## config.mk

```make
export PLATFORM = asap7
export DESIGN_NAME = fb_scanout_flat
export DESIGN_NICKNAME = d
export VERILOG_FILES = /design/src/rtl/fb_pkg.sv /design/src/rtl/fb_scanout_if.sv /design/src/rtl/fb_timing.sv /design/src/rtl/fb_scanout.sv /design/src/flat_wrapper.sv
export SDC_FILE = /design/constraint.sdc
export NUM_CORES = 1
export LEC_CHECK = 0
export BUFFER_PORTS_ARGS = -buffer_cell BUFx2_ASAP7_75t_R
export CAP_MARGIN = 40
export CORE_AREA = 0.8 0.8 13 13.2
export CORNER = BC
export CTS_CLUSTER_SIZE = 16
export DETAILED_ROUTE_END_ITERATION = 12
export DIE_AREA = 0 0 13.8 14
export PLACE_DENSITY = 0.54
export RECOVER_POWER = 100
export SYNTH_ARGS = -nofsm -noshare
export SYNTH_HDL_FRONTEND = slang
export SYNTH_SLANG_ARGS = --single-unit
```

## constraint.sdc

```tcl
# times in ps, capacitances in fF
create_clock -name clk -period 360 [get_ports clk]
set_input_delay 90 -clock clk [delete_from_list [all_inputs] [get_ports clk]]
set_output_delay 90 -clock clk [all_outputs]
set_load 10 [all_outputs]
```

## src/rtl/fb_pkg.sv

```systemverilog
`default_nettype none
// ============================================================================
//  Package     : fb_pkg
//  Description : Shared framebuffer video timing defaults, derived frame
//                totals, control-bundle type and the scroll-address helper.
//                Also used by the framebuffer writer.
//  Revision    : 1.0  initial release
// ============================================================================
package fb_pkg;

  // Pixel width of the framebuffer
  localparam int PIX_W_DEF  = 8;

  // Horizontal timing, in clocks
  localparam int H_ACT_DEF  = 160;
  localparam int H_FP_DEF   = 16;
  localparam int H_SYNC_DEF = 32;
  localparam int H_BP_DEF   = 48;

  // Vertical timing, in lines
  localparam int V_ACT_DEF  = 144;
  localparam int V_FP_DEF   = 3;
  localparam int V_SYNC_DEF = 4;
  localparam int V_BP_DEF   = 12;

  // Derived totals
  localparam int HT_DEF = H_ACT_DEF + H_FP_DEF + H_SYNC_DEF + H_BP_DEF;
  localparam int VT_DEF = V_ACT_DEF + V_FP_DEF + V_SYNC_DEF + V_BP_DEF;

  // Framebuffer is 256x256: 8 bits of row, 8 bits of column
  localparam int FB_AW = 16;

  // Per-pixel control bundle carried down the scanout pipeline
  typedef struct packed {
    logic act;    // inside the active window
    logic hs;     // horizontal sync
    logic vs;     // vertical sync
    logic first;  // first pixel of the frame (h=0, v=0)
  } vid_ctl_t;

  // One byte of the scrolled address: counter plus offset, wrapping at 256
  function automatic logic [7:0] scroll_byte(input logic [15:0] cnt,
                                             input logic [7:0]  off);
    logic [7:0] sum;
    sum = cnt[7:0] + off;
    return sum;
  endfunction

endpackage
`default_nettype wire

```

## src/rtl/fb_scanout_if.sv

```systemverilog
`default_nettype none
// ============================================================================
//  Interface   : fb_scanout_if
//  Description : Framebuffer read port plus video output bundle of the
//                scanout engine. The master is the scanout engine; the slave
//                side is the framebuffer memory and display sink.
//  Revision    : 1.0  initial release
// ============================================================================
interface fb_scanout_if
  import fb_pkg::*;
#(
  parameter int B = PIX_W_DEF
);
  logic [FB_AW-1:0] fb_addr;
  logic [B-1:0]     fb_data;
  logic [B-1:0]     pix;
  logic             de;
  logic             hsync;
  logic             vsync;
  logic             frame_start;

  modport master (
    output fb_addr,
    input  fb_data,
    output pix,
    output de,
    output hsync,
    output vsync,
    output frame_start
  );

  modport slave (
    input  fb_addr,
    output fb_data,
    input  pix,
    input  de,
    input  hsync,
    input  vsync,
    input  frame_start
  );
endinterface
`default_nettype wire

```

## src/rtl/fb_timing.sv

```systemverilog
`default_nettype none
// ============================================================================
//  Module      : fb_timing
//  Description : Horizontal/vertical raster counters and the stage-0
//                active / hsync / vsync / first-pixel decode. Counters are
//                held at (0,0) while en is low so the frame restarts cleanly.
//  Revision    : 1.0  initial release
// ============================================================================
module fb_timing
  import fb_pkg::*;
#(
  parameter int H_ACT  = H_ACT_DEF,
  parameter int H_FP   = H_FP_DEF,
  parameter int H_SYNC = H_SYNC_DEF,
  parameter int H_BP   = H_BP_DEF,
  parameter int V_ACT  = V_ACT_DEF,
  parameter int V_FP   = V_FP_DEF,
  parameter int V_SYNC = V_SYNC_DEF,
  parameter int V_BP   = V_BP_DEF,
  parameter int HW     = $clog2(H_ACT + H_FP + H_SYNC + H_BP),
  parameter int VW     = $clog2(V_ACT + V_FP + V_SYNC + V_BP)
) (
  input  logic          clk,
  input  logic          rst_n,
  input  logic          en,
  output logic [HW-1:0] h,
  output logic [VW-1:0] v,
  output vid_ctl_t      ctl
);

  localparam int HT = H_ACT + H_FP + H_SYNC + H_BP;
  localparam int VT = V_ACT + V_FP + V_SYNC + V_BP;

  logic [HW-1:0] h_q, h_d;
  logic [VW-1:0] v_q, v_d;

  // Next raster position: advance while enabled, park at (0,0) otherwise
  always_comb begin
    h_d = h_q;
    v_d = v_q;
    if (!en) begin
      h_d = '0;
      v_d = '0;
    end else if (int'(h_q) == HT - 1) begin
      h_d = '0;
      v_d = (int'(v_q) == VT - 1) ? '0 : v_q + 1'b1;
    end else begin
      h_d = h_q + 1'b1;
    end
  end

  // Raster counter registers
  always_ff @(posedge clk or negedge rst_n) begin
    if (!rst_n) begin
      h_q <= '0;
      v_q <= '0;
    end else begin
      h_q <= h_d;
      v_q <= v_d;
    end
  end

  // Stage-0 decode of the current raster position
  always_comb begin
    ctl       = '0;
    ctl.act   = en && (int'(h_q) < H_ACT) && (int'(v_q) < V_ACT);
    ctl.hs    = en && (int'(h_q) >= H_ACT + H_FP)
                   && (int'(h_q) <  H_ACT + H_FP + H_SYNC);
    ctl.vs    = en && (int'(v_q) >= V_ACT + V_FP)
                   && (int'(v_q) <  V_ACT + V_FP + V_SYNC);
    ctl.first = en && (h_q == '0) && (v_q == '0);
  end

  assign h = h_q;
  assign v = v_q;

endmodule
`default_nettype wire

```

## src/rtl/fb_scanout.sv

```systemverilog
`default_nettype none
// ============================================================================
//  Module      : fb_scanout
//  Description : Scrolling framebuffer scanout. Generates the raster, issues a
//                registered 256x256 framebuffer read address offset by the
//                per-frame scroll, and delay-matches active/sync/first-pixel
//                so pix, de, hsync, vsync and frame_start line up three clocks
//                after the raster position that produced them.
//  Revision    : 1.0  initial release
// ============================================================================
module fb_scanout
  import fb_pkg::*;
#(
  parameter int B      = PIX_W_DEF,
  parameter int H_ACT  = H_ACT_DEF,
  parameter int H_FP   = H_FP_DEF,
  parameter int H_SYNC = H_SYNC_DEF,
  parameter int H_BP   = H_BP_DEF,
  parameter int V_ACT  = V_ACT_DEF,
  parameter int V_FP   = V_FP_DEF,
  parameter int V_SYNC = V_SYNC_DEF,
  parameter int V_BP   = V_BP_DEF
) (
  input  logic         clk,
  input  logic         rst_n,
  input  logic         en,
  input  logic [7:0]   scx,
  input  logic [7:0]   scy,
  fb_scanout_if.master bus
);

  localparam int HW = $clog2(H_ACT + H_FP + H_SYNC + H_BP);
  localparam int VW = $clog2(V_ACT + V_FP + V_SYNC + V_BP);

  logic [HW-1:0]    h;
  logic [VW-1:0]    v;
  vid_ctl_t         ctl0;

  logic [7:0]       sx_q, sx_d, sy_q, sy_d;
  logic [7:0]       sx_eff, sy_eff;
  logic [FB_AW-1:0] fb_addr_q, fb_addr_d;

  vid_ctl_t         s1_q, s1_d;   // aligned with fb_addr
  vid_ctl_t         s2_q, s2_d;   // aligned with fb_data
  vid_ctl_t         out_q, out_d; // aligned with pix
  logic [B-1:0]     pix_q, pix_d;

  fb_timing #(
    .H_ACT  (H_ACT),
    .H_FP   (H_FP),
    .H_SYNC (H_SYNC),
    .H_BP   (H_BP),
    .V_ACT  (V_ACT),
    .V_FP   (V_FP),
    .V_SYNC (V_SYNC),
    .V_BP   (V_BP),
    .HW     (HW),
    .VW     (VW)
  ) u_timing (
    .clk   (clk),
    .rst_n (rst_n),
    .en    (en),
    .h     (h),
    .v     (v),
    .ctl   (ctl0)
  );

  // Scroll capture at the frame origin; the origin pixel already uses the new value
  always_comb begin
    sx_eff    = ctl0.first ? scx : sx_q;
    sy_eff    = ctl0.first ? scy : sy_q;
    sx_d      = sx_eff;
    sy_d      = sy_eff;
    fb_addr_d = {scroll_byte(16'(v), sy_eff), scroll_byte(16'(h), sx_eff)};
  end

  // Delay-match the control bundle to the memory read; en low flushes it
  always_comb begin
    s1_d  = en ? ctl0 : '0;
    s2_d  = en ? s1_q : '0;
    out_d = en ? s2_q : '0;
    pix_d = (en && s2_q.act) ? bus.fb_data : '0;
  end

  // Scroll, address and pipeline registers
  always_ff @(posedge clk or negedge rst_n) begin
    if (!rst_n) begin
      sx_q      <= '0;
      sy_q      <= '0;
      fb_addr_q <= '0;
      s1_q      <= '0;
      s2_q      <= '0;
      out_q     <= '0;
      pix_q     <= '0;
    end else begin
      sx_q      <= sx_d;
      sy_q      <= sy_d;
      fb_addr_q <= fb_addr_d;
      s1_q      <= s1_d;
      s2_q      <= s2_d;
      out_q     <= out_d;
      pix_q     <= pix_d;
    end
  end

  assign bus.fb_addr     = fb_addr_q;
  assign bus.pix         = pix_q;
  assign bus.de          = out_q.act;
  assign bus.hsync       = out_q.hs;
  assign bus.vsync       = out_q.vs;
  assign bus.frame_start = out_q.first;

endmodule
`default_nettype wire

```

## src/flat_wrapper.sv

```systemverilog
// flat-port wrapper written by rule: the top's interface ports become plain ports
module fb_scanout_flat import fb_pkg::*;
#(
  parameter int B      = PIX_W_DEF,
  parameter int H_ACT  = H_ACT_DEF,
  parameter int H_FP   = H_FP_DEF,
  parameter int H_SYNC = H_SYNC_DEF,
  parameter int H_BP   = H_BP_DEF,
  parameter int V_ACT  = V_ACT_DEF,
  parameter int V_FP   = V_FP_DEF,
  parameter int V_SYNC = V_SYNC_DEF,
  parameter int V_BP   = V_BP_DEF
)
  (clk, rst_n, en, scx, scy, bus_fb_addr, bus_fb_data, bus_pix, bus_de, bus_hsync, bus_vsync, bus_frame_start);
  fb_scanout_if #(.B(B)) bus_i ();
  input  logic clk;
  input  logic rst_n;
  input  logic en;
  input  logic [7:0] scx;
  input  logic [7:0] scy;
  output wire logic [$bits(bus_i.fb_addr)-1:0] bus_fb_addr;
  input wire logic [$bits(bus_i.fb_data)-1:0] bus_fb_data;
  output wire logic [$bits(bus_i.pix)-1:0] bus_pix;
  output wire logic [$bits(bus_i.de)-1:0] bus_de;
  output wire logic [$bits(bus_i.hsync)-1:0] bus_hsync;
  output wire logic [$bits(bus_i.vsync)-1:0] bus_vsync;
  output wire logic [$bits(bus_i.frame_start)-1:0] bus_frame_start;
  assign bus_fb_addr = bus_i.fb_addr;
  assign bus_i.fb_data = bus_fb_data;
  assign bus_pix = bus_i.pix;
  assign bus_de = bus_i.de;
  assign bus_hsync = bus_i.hsync;
  assign bus_vsync = bus_i.vsync;
  assign bus_frame_start = bus_i.frame_start;
  fb_scanout #(.B(B), .H_ACT(H_ACT), .H_FP(H_FP), .H_SYNC(H_SYNC), .H_BP(H_BP), .V_ACT(V_ACT), .V_FP(V_FP), .V_SYNC(V_SYNC), .V_BP(V_BP)) u_core (.clk(clk), .rst_n(rst_n), .en(en), .scx(scx), .scy(scy), .bus(bus_i));
endmodule
```

# Word level (Yosys, flattened, before mapping)
# Index checks and enable logic that the tools add are counted.
# totals
regBits,68
inputBits,27
output_inout_bits,28
# classes
add_sub_neg,4
n_lt_le_gt_ge,6
eq_ne,3
n_mux,11
n_reduce_logical,11
# ops
op,count
2-to-1 mux 8 bit,8
"< comparator 8 bit, second input constant",4
"adder 8 x 1 -> 8 bit, second input constant",2
adder 8 bit,2
"greater-or-equal comparator 8 bit, second input constant",2
zero test 8 bit,2
2-to-1 mux 4 bit,3
logical AND 1 bit,9
"equality test 8 x 1 -> 1 bit, second input constant",1
"equality test 8 bit, second input constant",1
"!= test 2 x 1 -> 1 bit, second input constant",1

# Longest topological paths before layout
# Gate-level depths: netlist of the first run.
# depth
depth_word,5
depth_mapped,13

# Cells and area by module
# From an unflattened synthesis of the first run, not the netlist that was laid out.
# unflattened
hier_cells,346
area_unflattened_um2,53.057
# by_module_without_submodules
module,instances,cells_per_inst,area_per_inst_um2,seq_area_each_um2
fb_scanout,1,235,37.850,19.712
fb_timing,1,111,15.207,6.065

# Least setup slack after synthesis of the first run
# Ideal clock, no wire load.
# synth_timing
kind,input -> register
startpoint,input port en
endpoint,register u_core.fb_addr_q[6] (netlist: u_core.bus.fb_addr[6])
setup_time_ps,14.7
arrival_ps,341.3
required_ps,345.3
slack_ps,4.0
cell_stages,13
cell_sequence,BUFx2 -> NAND2x1 -> OR3x1 -> BUFx2 -> OA21x2 -> NOR2x1 -> FAx1 -> AO21x1 -> OA31x2 -> MAJx2 -> MAJx2 -> AO21x1 -> XOR2x2
# synth_between
elab_chain_len,4
# synth_rtl
item,line,text
start: declaration,flat_wrapper.sv:18,input logic en;
logical AND 1 bit (2 in series),fb_timing.sv:71,ctl.first = en && (h_q == '0) && (v_q == '0);
2-to-1 mux 8 bit,fb_scanout.sv:70,sx_eff = ctl0.first ? scx : sx_q;
via u_core.sx_d[1],fb_scanout.sv:39,"logic [7:0] sx_q, sx_d, sy_q, sy_d;"
adder 8 bit,fb_pkg.sv:45,sum = cnt[7:0] + off;
via u_core.fb_addr_d[6],fb_scanout.sv:41,"logic [FB_AW-1:0] fb_addr_q, fb_addr_d;"
end signal: assignment,fb_scanout.sv:98,fb_addr_q <= fb_addr_d;
end: declaration,fb_scanout.sv:41,
# The timed path passes the listed nets, and every way through them passes these cells.
# A chain may end at the register's enable or synchronous reset.

# Final worst setup path of the first run
# layout_timing
startpoint,register u_core.u_timing.h_q[0] (netlist: u_core.u_timing.h[0])
endpoint,register u_core.fb_addr_q[15] (netlist: u_core.bus.fb_addr[15])
# layout_between
elab_chain_len,5
# layout_rtl
item,line,text
start: declaration,fb_timing.sv:34,"logic [HW-1:0] h_q, h_d;"
start signal: assignment,fb_timing.sv:55,h_q <= '0;
start signal: assignment,fb_timing.sv:58,h_q <= h_d;
zero test 8 bit,fb_timing.sv:71,
logical AND 1 bit (2 in series),fb_timing.sv:71,
2-to-1 mux 8 bit,fb_scanout.sv:71,sy_eff = ctl0.first ? scy : sy_q;
via u_core.sy_d[4],fb_scanout.sv:39,
adder 8 bit,fb_pkg.sv:45,
via u_core.fb_addr_d[15],fb_scanout.sv:41,
# The timed path passes the listed nets, and every way through them passes these cells.

==> results of run 1 <==
==> worst reg2reg max path: stages (launching register included) <==
cell and delay (ps):
DFFASRHQNx1_ASAP7_75t_R 63, NAND2x1_ASAP7_75t_R 30, NOR3x2_ASAP7_75t_R 18, BUFx3_ASAP7_75t_R 22, NAND2x1_ASAP7_75t_R 40, AO21x1_ASAP7_75t_R 31, INVx1_ASAP7_75t_R 14, XNOR2x1_ASAP7_75t_R 20
OR5x1_ASAP7_75t_R 37, AO221x1_ASAP7_75t_R 26, XNOR2x1_ASAP7_75t_R 9
==> cell type report <==
cell class	instances	area, sq um	share of cell area, %
Clock inverter	2	0.160	0.254
Tap cell	90	2.62	4.15
Inverter	65	2.84	4.50
Tie cell	68	2.97	4.70
Sequential cell	68	25.8	40.8
Multi-Input combinational cell	201	21.7	34.4
Timing Repair Buffer	71	5.35	8.46
Clock buffer	14	1.76	2.79
==> logic make-up (layout without fill, tap and decap cells) <==
| group | Yosys count | count (layout) | share of synthesized area, % |
|---|---|---|---|
| other cells | 1 | 68 | 0.0837 |
| fa+ha+maj | 7 | 7 | 2.04 |
| buf+inv | 84 | 152 | 8.87 |
| flops | 68 | 68 | 49.3 |
| simple gates | 116 | 116 | 20.8 |
| xor+xnor | 23 | 23 | 7.14 |
| compound gates | 55 | 55 | 11.8 |
==> layer usage <==
layer	wire (um)	share of wire [%]
M4	56	5.8
M5	30	3.1
M2	421	44
M3	452	47
M7	0	0
M6	0	0
==> power breakdown <==
| group | total [W] | switching, W | leakage (nW) | internal, W |
|---|---|---|---|---|
| sequential | 0.000285 | 0.0000188 | 7.61 | 0.000266 |
| combinational | 0.000271 | 0.000167 | 22.4 | 0.000104 |
| clock | 0.000230 | 0.000105 | 1.57 | 0.000125 |
==> per-stage QoR <==
step | utilization (%) | setup slack, ps | area, sq um
6_report | 42.8 | 35.5 | 63.2
5_1_grt | 42.8 | 18.5 | 63.2
4_1_cts | 43.0 | 48.0 | 63.5
3_5_place_dp | 41.7 | 24.6 | 61.5
3_3_place_gp | 41.7 | 26.4 | 61.5
2_1_floorplan | - | 4.03 | 55.2
==> cell usage in the layout, fill, tap and decap left out, types with 2 or more instances in the layout <==
cell	instances
AO21x1_ASAP7_75t_R	14
NAND2x1_ASAP7_75t_R	15
AND3x1_ASAP7_75t_R	30
DFFASRHQNx1_ASAP7_75t_R	68
XNOR2x2_ASAP7_75t_R	16
NOR2x1_ASAP7_75t_R	21
AO221x1_ASAP7_75t_R	2
OR4x1_ASAP7_75t_R	2
MAJx2_ASAP7_75t_R	5
OA31x2_ASAP7_75t_R	2
BUFx4_ASAP7_75t_R	9
BUFx12_ASAP7_75t_R	3
OA211x2_ASAP7_75t_R	5
TIEHIx1_ASAP7_75t_R	68
BUFx2_ASAP7_75t_R	61
XNOR2x1_ASAP7_75t_R	3
OR3x1_ASAP7_75t_R	10
INVx1_ASAP7_75t_R	65
BUFx3_ASAP7_75t_R	12
FAx1_ASAP7_75t_R	2
OAI21x1_ASAP7_75t_R	8
OA21x2_ASAP7_75t_R	18
XOR2x2_ASAP7_75t_R	4
OA22x2_ASAP7_75t_R	2
OR2x2_ASAP7_75t_R	9
AND4x1_ASAP7_75t_R	7
AOI21x1_ASAP7_75t_R	2
AND2x2_ASAP7_75t_R	15
OR5x1_ASAP7_75t_R	2
==> registers in the layout (all words and copies together) (netlist names) <==
register and flops:
u_core.bus.de 1, u_core.sy_q 8, u_core.u_timing.v 8, u_core.bus.fb_addr 16
u_core.u_timing.h 8, u_core.bus.pix 8, u_core.s1_q 4, u_core.s2_q 4
u_core.sx_q 8, u_core.bus.vsync 1, u_core.bus.hsync 1, u_core.bus.frame_start 1
==> path summary, 6_finish.rpt <==
kind | end | slack, ps | depth (start not counted)
setup / recovery | u_core.bus.fb_addr[15]$_DFF_PN0_ | 36 | 10
hold / removal | u_core.s2_q[0]$_DFF_PN0_ | 31 | 1
setup reg to reg | u_core.bus.fb_addr[15]$_DFF_PN0_ | 36 | 10
hold reg to reg | u_core.s2_q[0]$_DFF_PN0_ | 31 | 1
max in group asynchronous | u_core.bus.fb_addr[14]$_DFF_PN0_ | 196 | 2
min in group asynchronous | u_core.bus.fb_addr[2]$_DFF_PN0_ | 68 | 1
==> results.toml, run 1 <==
[worst_setup_path]
endpoint_kind = "flip-flop"
critical-path-max-stage-delay_ps = 63
crit_path_max_fanout = 13
timing.critical_path.from_type = "flip-flop"
timing_worst_setup_path_type = "reg2reg"
critical_path_required_ps = 393
regToRegStartpoint = "u_core.u_timing.h[0]$_DFF_PN0_"
cpMaxStageDelayCell = "DFFASRHQNx1_ASAP7_75t_R"
crit_start = "u_core.u_timing.h[0]$_DFF_PN0_"
crit_family = "simple AND/OR/NAND/NOR gates"
critical_path_cell_by_cell = "NAND2x1, NOR3x2, BUFx3, NAND2x1, AO21x1, INVx1, XNOR2x1, OR5x1, AO221x1, XNOR2x1"
cp.arrival_ps = 357
buffering_stage_count_on_the_worst_path_with_inverters_included = 2

[timing]
worst_hold_slack_after_final_layout_ps = 31.3
max-slew-margin-rel_pct = 57.5
min_period_ps = 324
layout_worst_path_cycle_share_pct = 90.1
finalClockSkew_ps = 2.88
max_freq_mhz = 3080
final_max_slew_viol_count = 0
setup_viol = 0
final-hold-violation-count = 0
setup_repair_after_global_routing_missed_its_margin = "no"
totalNegativeSetupSlack_ps = 0
max_slew.worst_pin.slew_ps = 136

[global_route]
grt_start_max_net_pins = 41
grt.m4_usage_pct = 1.80
grt.overflow.total = 0
number_of_global_route_vias_before_repair = 3209
grt_first_pass_wirelength_mm = 1.60
grt.busiest_layer = "M2"
grtUsagem3_pct = 12.0
globalRoutem2Util_pct = 15.6
all_layer_global_routing_usage_pct = 6.49

[route]
routed_wirelength_um = 962
ant_nets = 0
first_pass_iters = 3
drc = 0
via_per_inst = 5.86
vias = 3394
first_iter_violations = 104
detail_route.wl_per_cell_um = 1.66

[cts]
ctsHtreeMaxLevel = 3
numClockSinks = 68
post_cts_resize_count = 0
tritoncts = "built"
post-cts-setup-buffer-count = 0
insertion_delay_ps = 47
cts_root_buffer = "BUFx4_ASAP7_75t_R"
cts_made_buffers = 9
cts.path.max_buffers = 2
cts_hold_buffers = 0
clkTransAtPathRegs_ps = 17

[layout]
filler_cells = 798
final_nets = 513
antennaDiodeCount = 0
layout-drive-gt1-share_pct = 33.9
final-instance-count-excl-fill = 579
syn_to_final_growth_pct = 20.9

[synthesis]
ys_types = 39
post_synth_top_area_cell = "DFFASRHQNx1_ASAP7_75t_R"
synthTopCellsByCount = "DFFASRHQNx1_ASAP7_75t_R, INVx1_ASAP7_75t_R, AND3x1_ASAP7_75t_R"
synthesized_flop_and_latch_total = 68
synth_top_area_share_pct = 49.3
proportion_of_synthesized_chip_area_in_sequential_cells_pct = 49.3
synthCells = 354
synth_top_flop_cell = "DFFASRHQNx1_ASAP7_75t_R"
synthArstFlopShare_pct = 100
synth_most_common_cell = "DFFASRHQNx1_ASAP7_75t_R"
syn-mean-instance-area_sq_um = 0.148
netlist_top_cells_area = "DFFASRHQNx1_ASAP7_75t_R, INVx1_ASAP7_75t_R, AND3x1_ASAP7_75t_R"
synth.cell_area_sq_um = 52.3
synth_warnings = 1

[floorplan]
die_height_um = 14
cell_rows = 45
design.portCount = 55
core_area_sq_um = 148
start_util_pct = 35.4
die_area_sq_um = 193
die_w_um = 13.8

[power_and_ir_drop]
ir_worst_vdd_uv = 3130
static-leakage-power_nw = 31.6
p_per_area_mw_per_mm2 = 12400
total_power_consumption_w = 0.000786

[place]
place.gp.congestion = 0.525
post_placement_cell_count = 563
dp_hpwl_um = 713
port_buffers = 54

[worst_hold_path]
holdCritPathClass = "reg2reg"
hold_start = "u_core.s1_q[0]$_DFF_PN0_"

[run_status]
status = "complete, no violations"

[flow_run]
maxCapViolCount = 0
Power figures use the tool's default switching activity.
==> run 2: changes to the inputs <==
- CORE_AREA: 0.8 0.8 13 13.2 -> 0.8 0.8 13.2 13.4
- DIE_AREA: 0 0 13.8 14 -> 0 0 14 14.2
- PLACE_DENSITY: 0.54 -> 0.53
==> run 2 against run 1 <==
Core utilization down 1.6 points. Clock skew hardly changed. Critical path depth did not move. Largest power group unchanged. Worst hold slack worse by 0.19 ps. Cell area barely moved. Non-clock buffer count stayed put.
==> results.toml, run 2 (synthesis results as in run 1) <==
[run_status]
status = "complete, no violations"

[worst_setup_path]
endpoint_kind = "flip-flop"
critical_path_required_ps = 393
critical-path-max-stage-delay_ps = 64
cp.arrival_ps = 362
timing_worst_setup_path_type = "reg2reg"
critical_path_cell_by_cell = "NAND2x1, NOR3x2, BUFx2, NAND2x1, AO21x1, INVx2, XNOR2x1, OR5x1, AO221x1, XNOR2x1"
buffering_stage_count_on_the_worst_path_with_inverters_included = 2
cpMaxStageDelayCell = "DFFASRHQNx1_ASAP7_75t_R"
timing.critical_path.from_type = "flip-flop"
crit_path_max_fanout = 13
crit_family = "simple AND/OR/NAND/NOR gates"

[global_route]
grt.overflow.total = 0
number_of_global_route_vias_before_repair = 3100
grt_start_max_net_pins = 45
grt_first_pass_wirelength_mm = 1.58
all_layer_global_routing_usage_pct = 6.44

[place]
dp_hpwl_um = 722
place.gp.congestion = 0.531
dpl_cell_area_sq_um = 61.6
port_buffers = 54
dp_worst_setup_slack_ps = 23.3

[floorplan]
design.portCount = 55
core_area_sq_um = 154
die_area_sq_um = 199
cell_rows = 46
die_w_um = 14
die_height_um = 14.2
start_util_pct = 34.0

[power_and_ir_drop]
power_frac_comb_pct = 34.6
sequential_power_share_pct = 36.3
ir_worst_vdd_uv = 3050
power_switching_share_pct = 37.9
netSwitchingPower_w = 0.000297
internal_power_w = 0.000487
power.clock.fraction_pct = 29.1
p_per_area_mw_per_mm2 = 12400
static-leakage-power_nw = 31.5
total_power_consumption_w = 0.000784

[cts]
clkTransAtPathRegs_ps = 18
post_cts_resize_count = 0
insertion_delay_ps = 47
ctsHtreeMaxLevel = 3
cts_root_buffer = "BUFx4_ASAP7_75t_R"
cts_hold_buffers = 0
post-cts-setup-buffer-count = 0
cts_made_buffers = 9
tritoncts = "built"
cts.path.max_buffers = 2
numClockSinks = 68

[layout]
finalCoreUtilization_pct = 41.2
layout-drive-gt1-share_pct = 33.9
antennaDiodeCount = 0
final_nets = 513
layout_common_cells = "DFFASRHQNx1_ASAP7_75t_R, TIEHIx1_ASAP7_75t_R, INVx1_ASAP7_75t_R, BUFx2_ASAP7_75t_R, AND3x1_ASAP7_75t_R"
largest_register_ffs = 16
syn_to_final_growth_pct = 21.0
finish.instance_area_sq_um = 63.2

[timing]
max_freq_mhz = 3040
layout_worst_path_cycle_share_pct = 91.5
setup_repair_after_global_routing_missed_its_margin = "no"
postLayoutSetupSlackWorst_ps = 30.7
final-hold-violation-count = 0
finalClockSkew_ps = 2.92
final_max_slew_viol_count = 0
totalNegativeSetupSlack_ps = 0
min_period_ps = 329
max-slew-margin-rel_pct = 53.7
setup_viol = 0
max_slew.worst_pin.slew_ps = 148

[route]
vias = 3379
detail_route.wl_per_cell_um = 1.67
routed_wirelength_um = 971
first_pass_iters = 2
ant_nets = 0
drc = 0
via_per_inst = 5.82
first_iter_violations = 85

[flow_run]
maxCapViolCount = 0

[worst_hold_path]
holdCritPathClass = "reg2reg"
## run 2: changes by cell type in the layout (fill, tap and decap cells not counted)
cell and change:
INVx5_ASAP7_75t_R +2, AND4x1_ASAP7_75t_R +1, AND4x2_ASAP7_75t_R -1, BUFx12_ASAP7_75t_R -1, BUFx2_ASAP7_75t_R -1, BUFx3_ASAP7_75t_R -1, BUFx8_ASAP7_75t_R +1, INVx1_ASAP7_75t_R -1
INVx2_ASAP7_75t_R +1, INVx3_ASAP7_75t_R +1, INVx4_ASAP7_75t_R -1
## run 2: layout make-up
type	count	area [sq um]
clock buffers	12	1.56
clock inverters	4	0.350
fillers	809	90.3
inverters	65	2.86
multi-input cells	201	21.7
flip-flops and latches	68	25.8
well taps	92	2.68
tie cells	68	2.97
repair buffers	71	5.34
## run 2: power by group through the flow
stage / sequential, W / combinational [W] / clock (W)
floorplan: 0.000287 / 0.000227 / 0
CTS: 0.000285 / 0.000276 / 0.000233
global route: 0.000287 / 0.000283 / 0.000242
detailed placement: 0.000291 / 0.000275 / 0
finish: 0.000285 / 0.000271 / 0.000228
global placement: 0.000291 / 0.000274 / 0
## run 2: path summary, 6_finish.rpt
check	endpoint	cells after the start	slack [ps]	startpoint
setup / recovery	u_core.bus.fb_addr[15]$_DFF_PN0_	10	31	u_core.u_timing.h[0]$_DFF_PN0_
hold / removal	u_core.bus.vsync$_DFF_PN0_	1	31	u_core.s2_q[1]$_DFF_PN0_
setup reg to reg	u_core.bus.fb_addr[15]$_DFF_PN0_	10	31	u_core.u_timing.h[0]$_DFF_PN0_
hold reg to reg	u_core.bus.vsync$_DFF_PN0_	1	31	u_core.s2_q[1]$_DFF_PN0_
max in group asynchronous	u_core.sx_q[1]$_DFF_PN0_	2	196	rst_n
min in group asynchronous	u_core.bus.fb_addr[2]$_DFF_PN0_	1	70	rst_n
## run 2: per-layer routing
layer | GRT usage [%] | up-vias | wire (um)
M1 | - | 1309 | -
M2 | 15.3 | 1891 | 399
M3 | 11.7 | 145 | 453
M4 | 2.01 | 34 | 81
M5 | 2.78 | 0 | 36
M6 | 0 | 0 | 0
M7 | 0 | - | 0
## run 2: stage by stage
stage / hold WS, ps / cells
2_1_floorplan: 32.6 / 421
5_1_grt: 32.8 / 581
3_5_place_dp: 32.9 / 565
3_3_place_gp: 32.8 / 565
6_report: 31.2 / 581
4_1_cts: 31.5 / 581
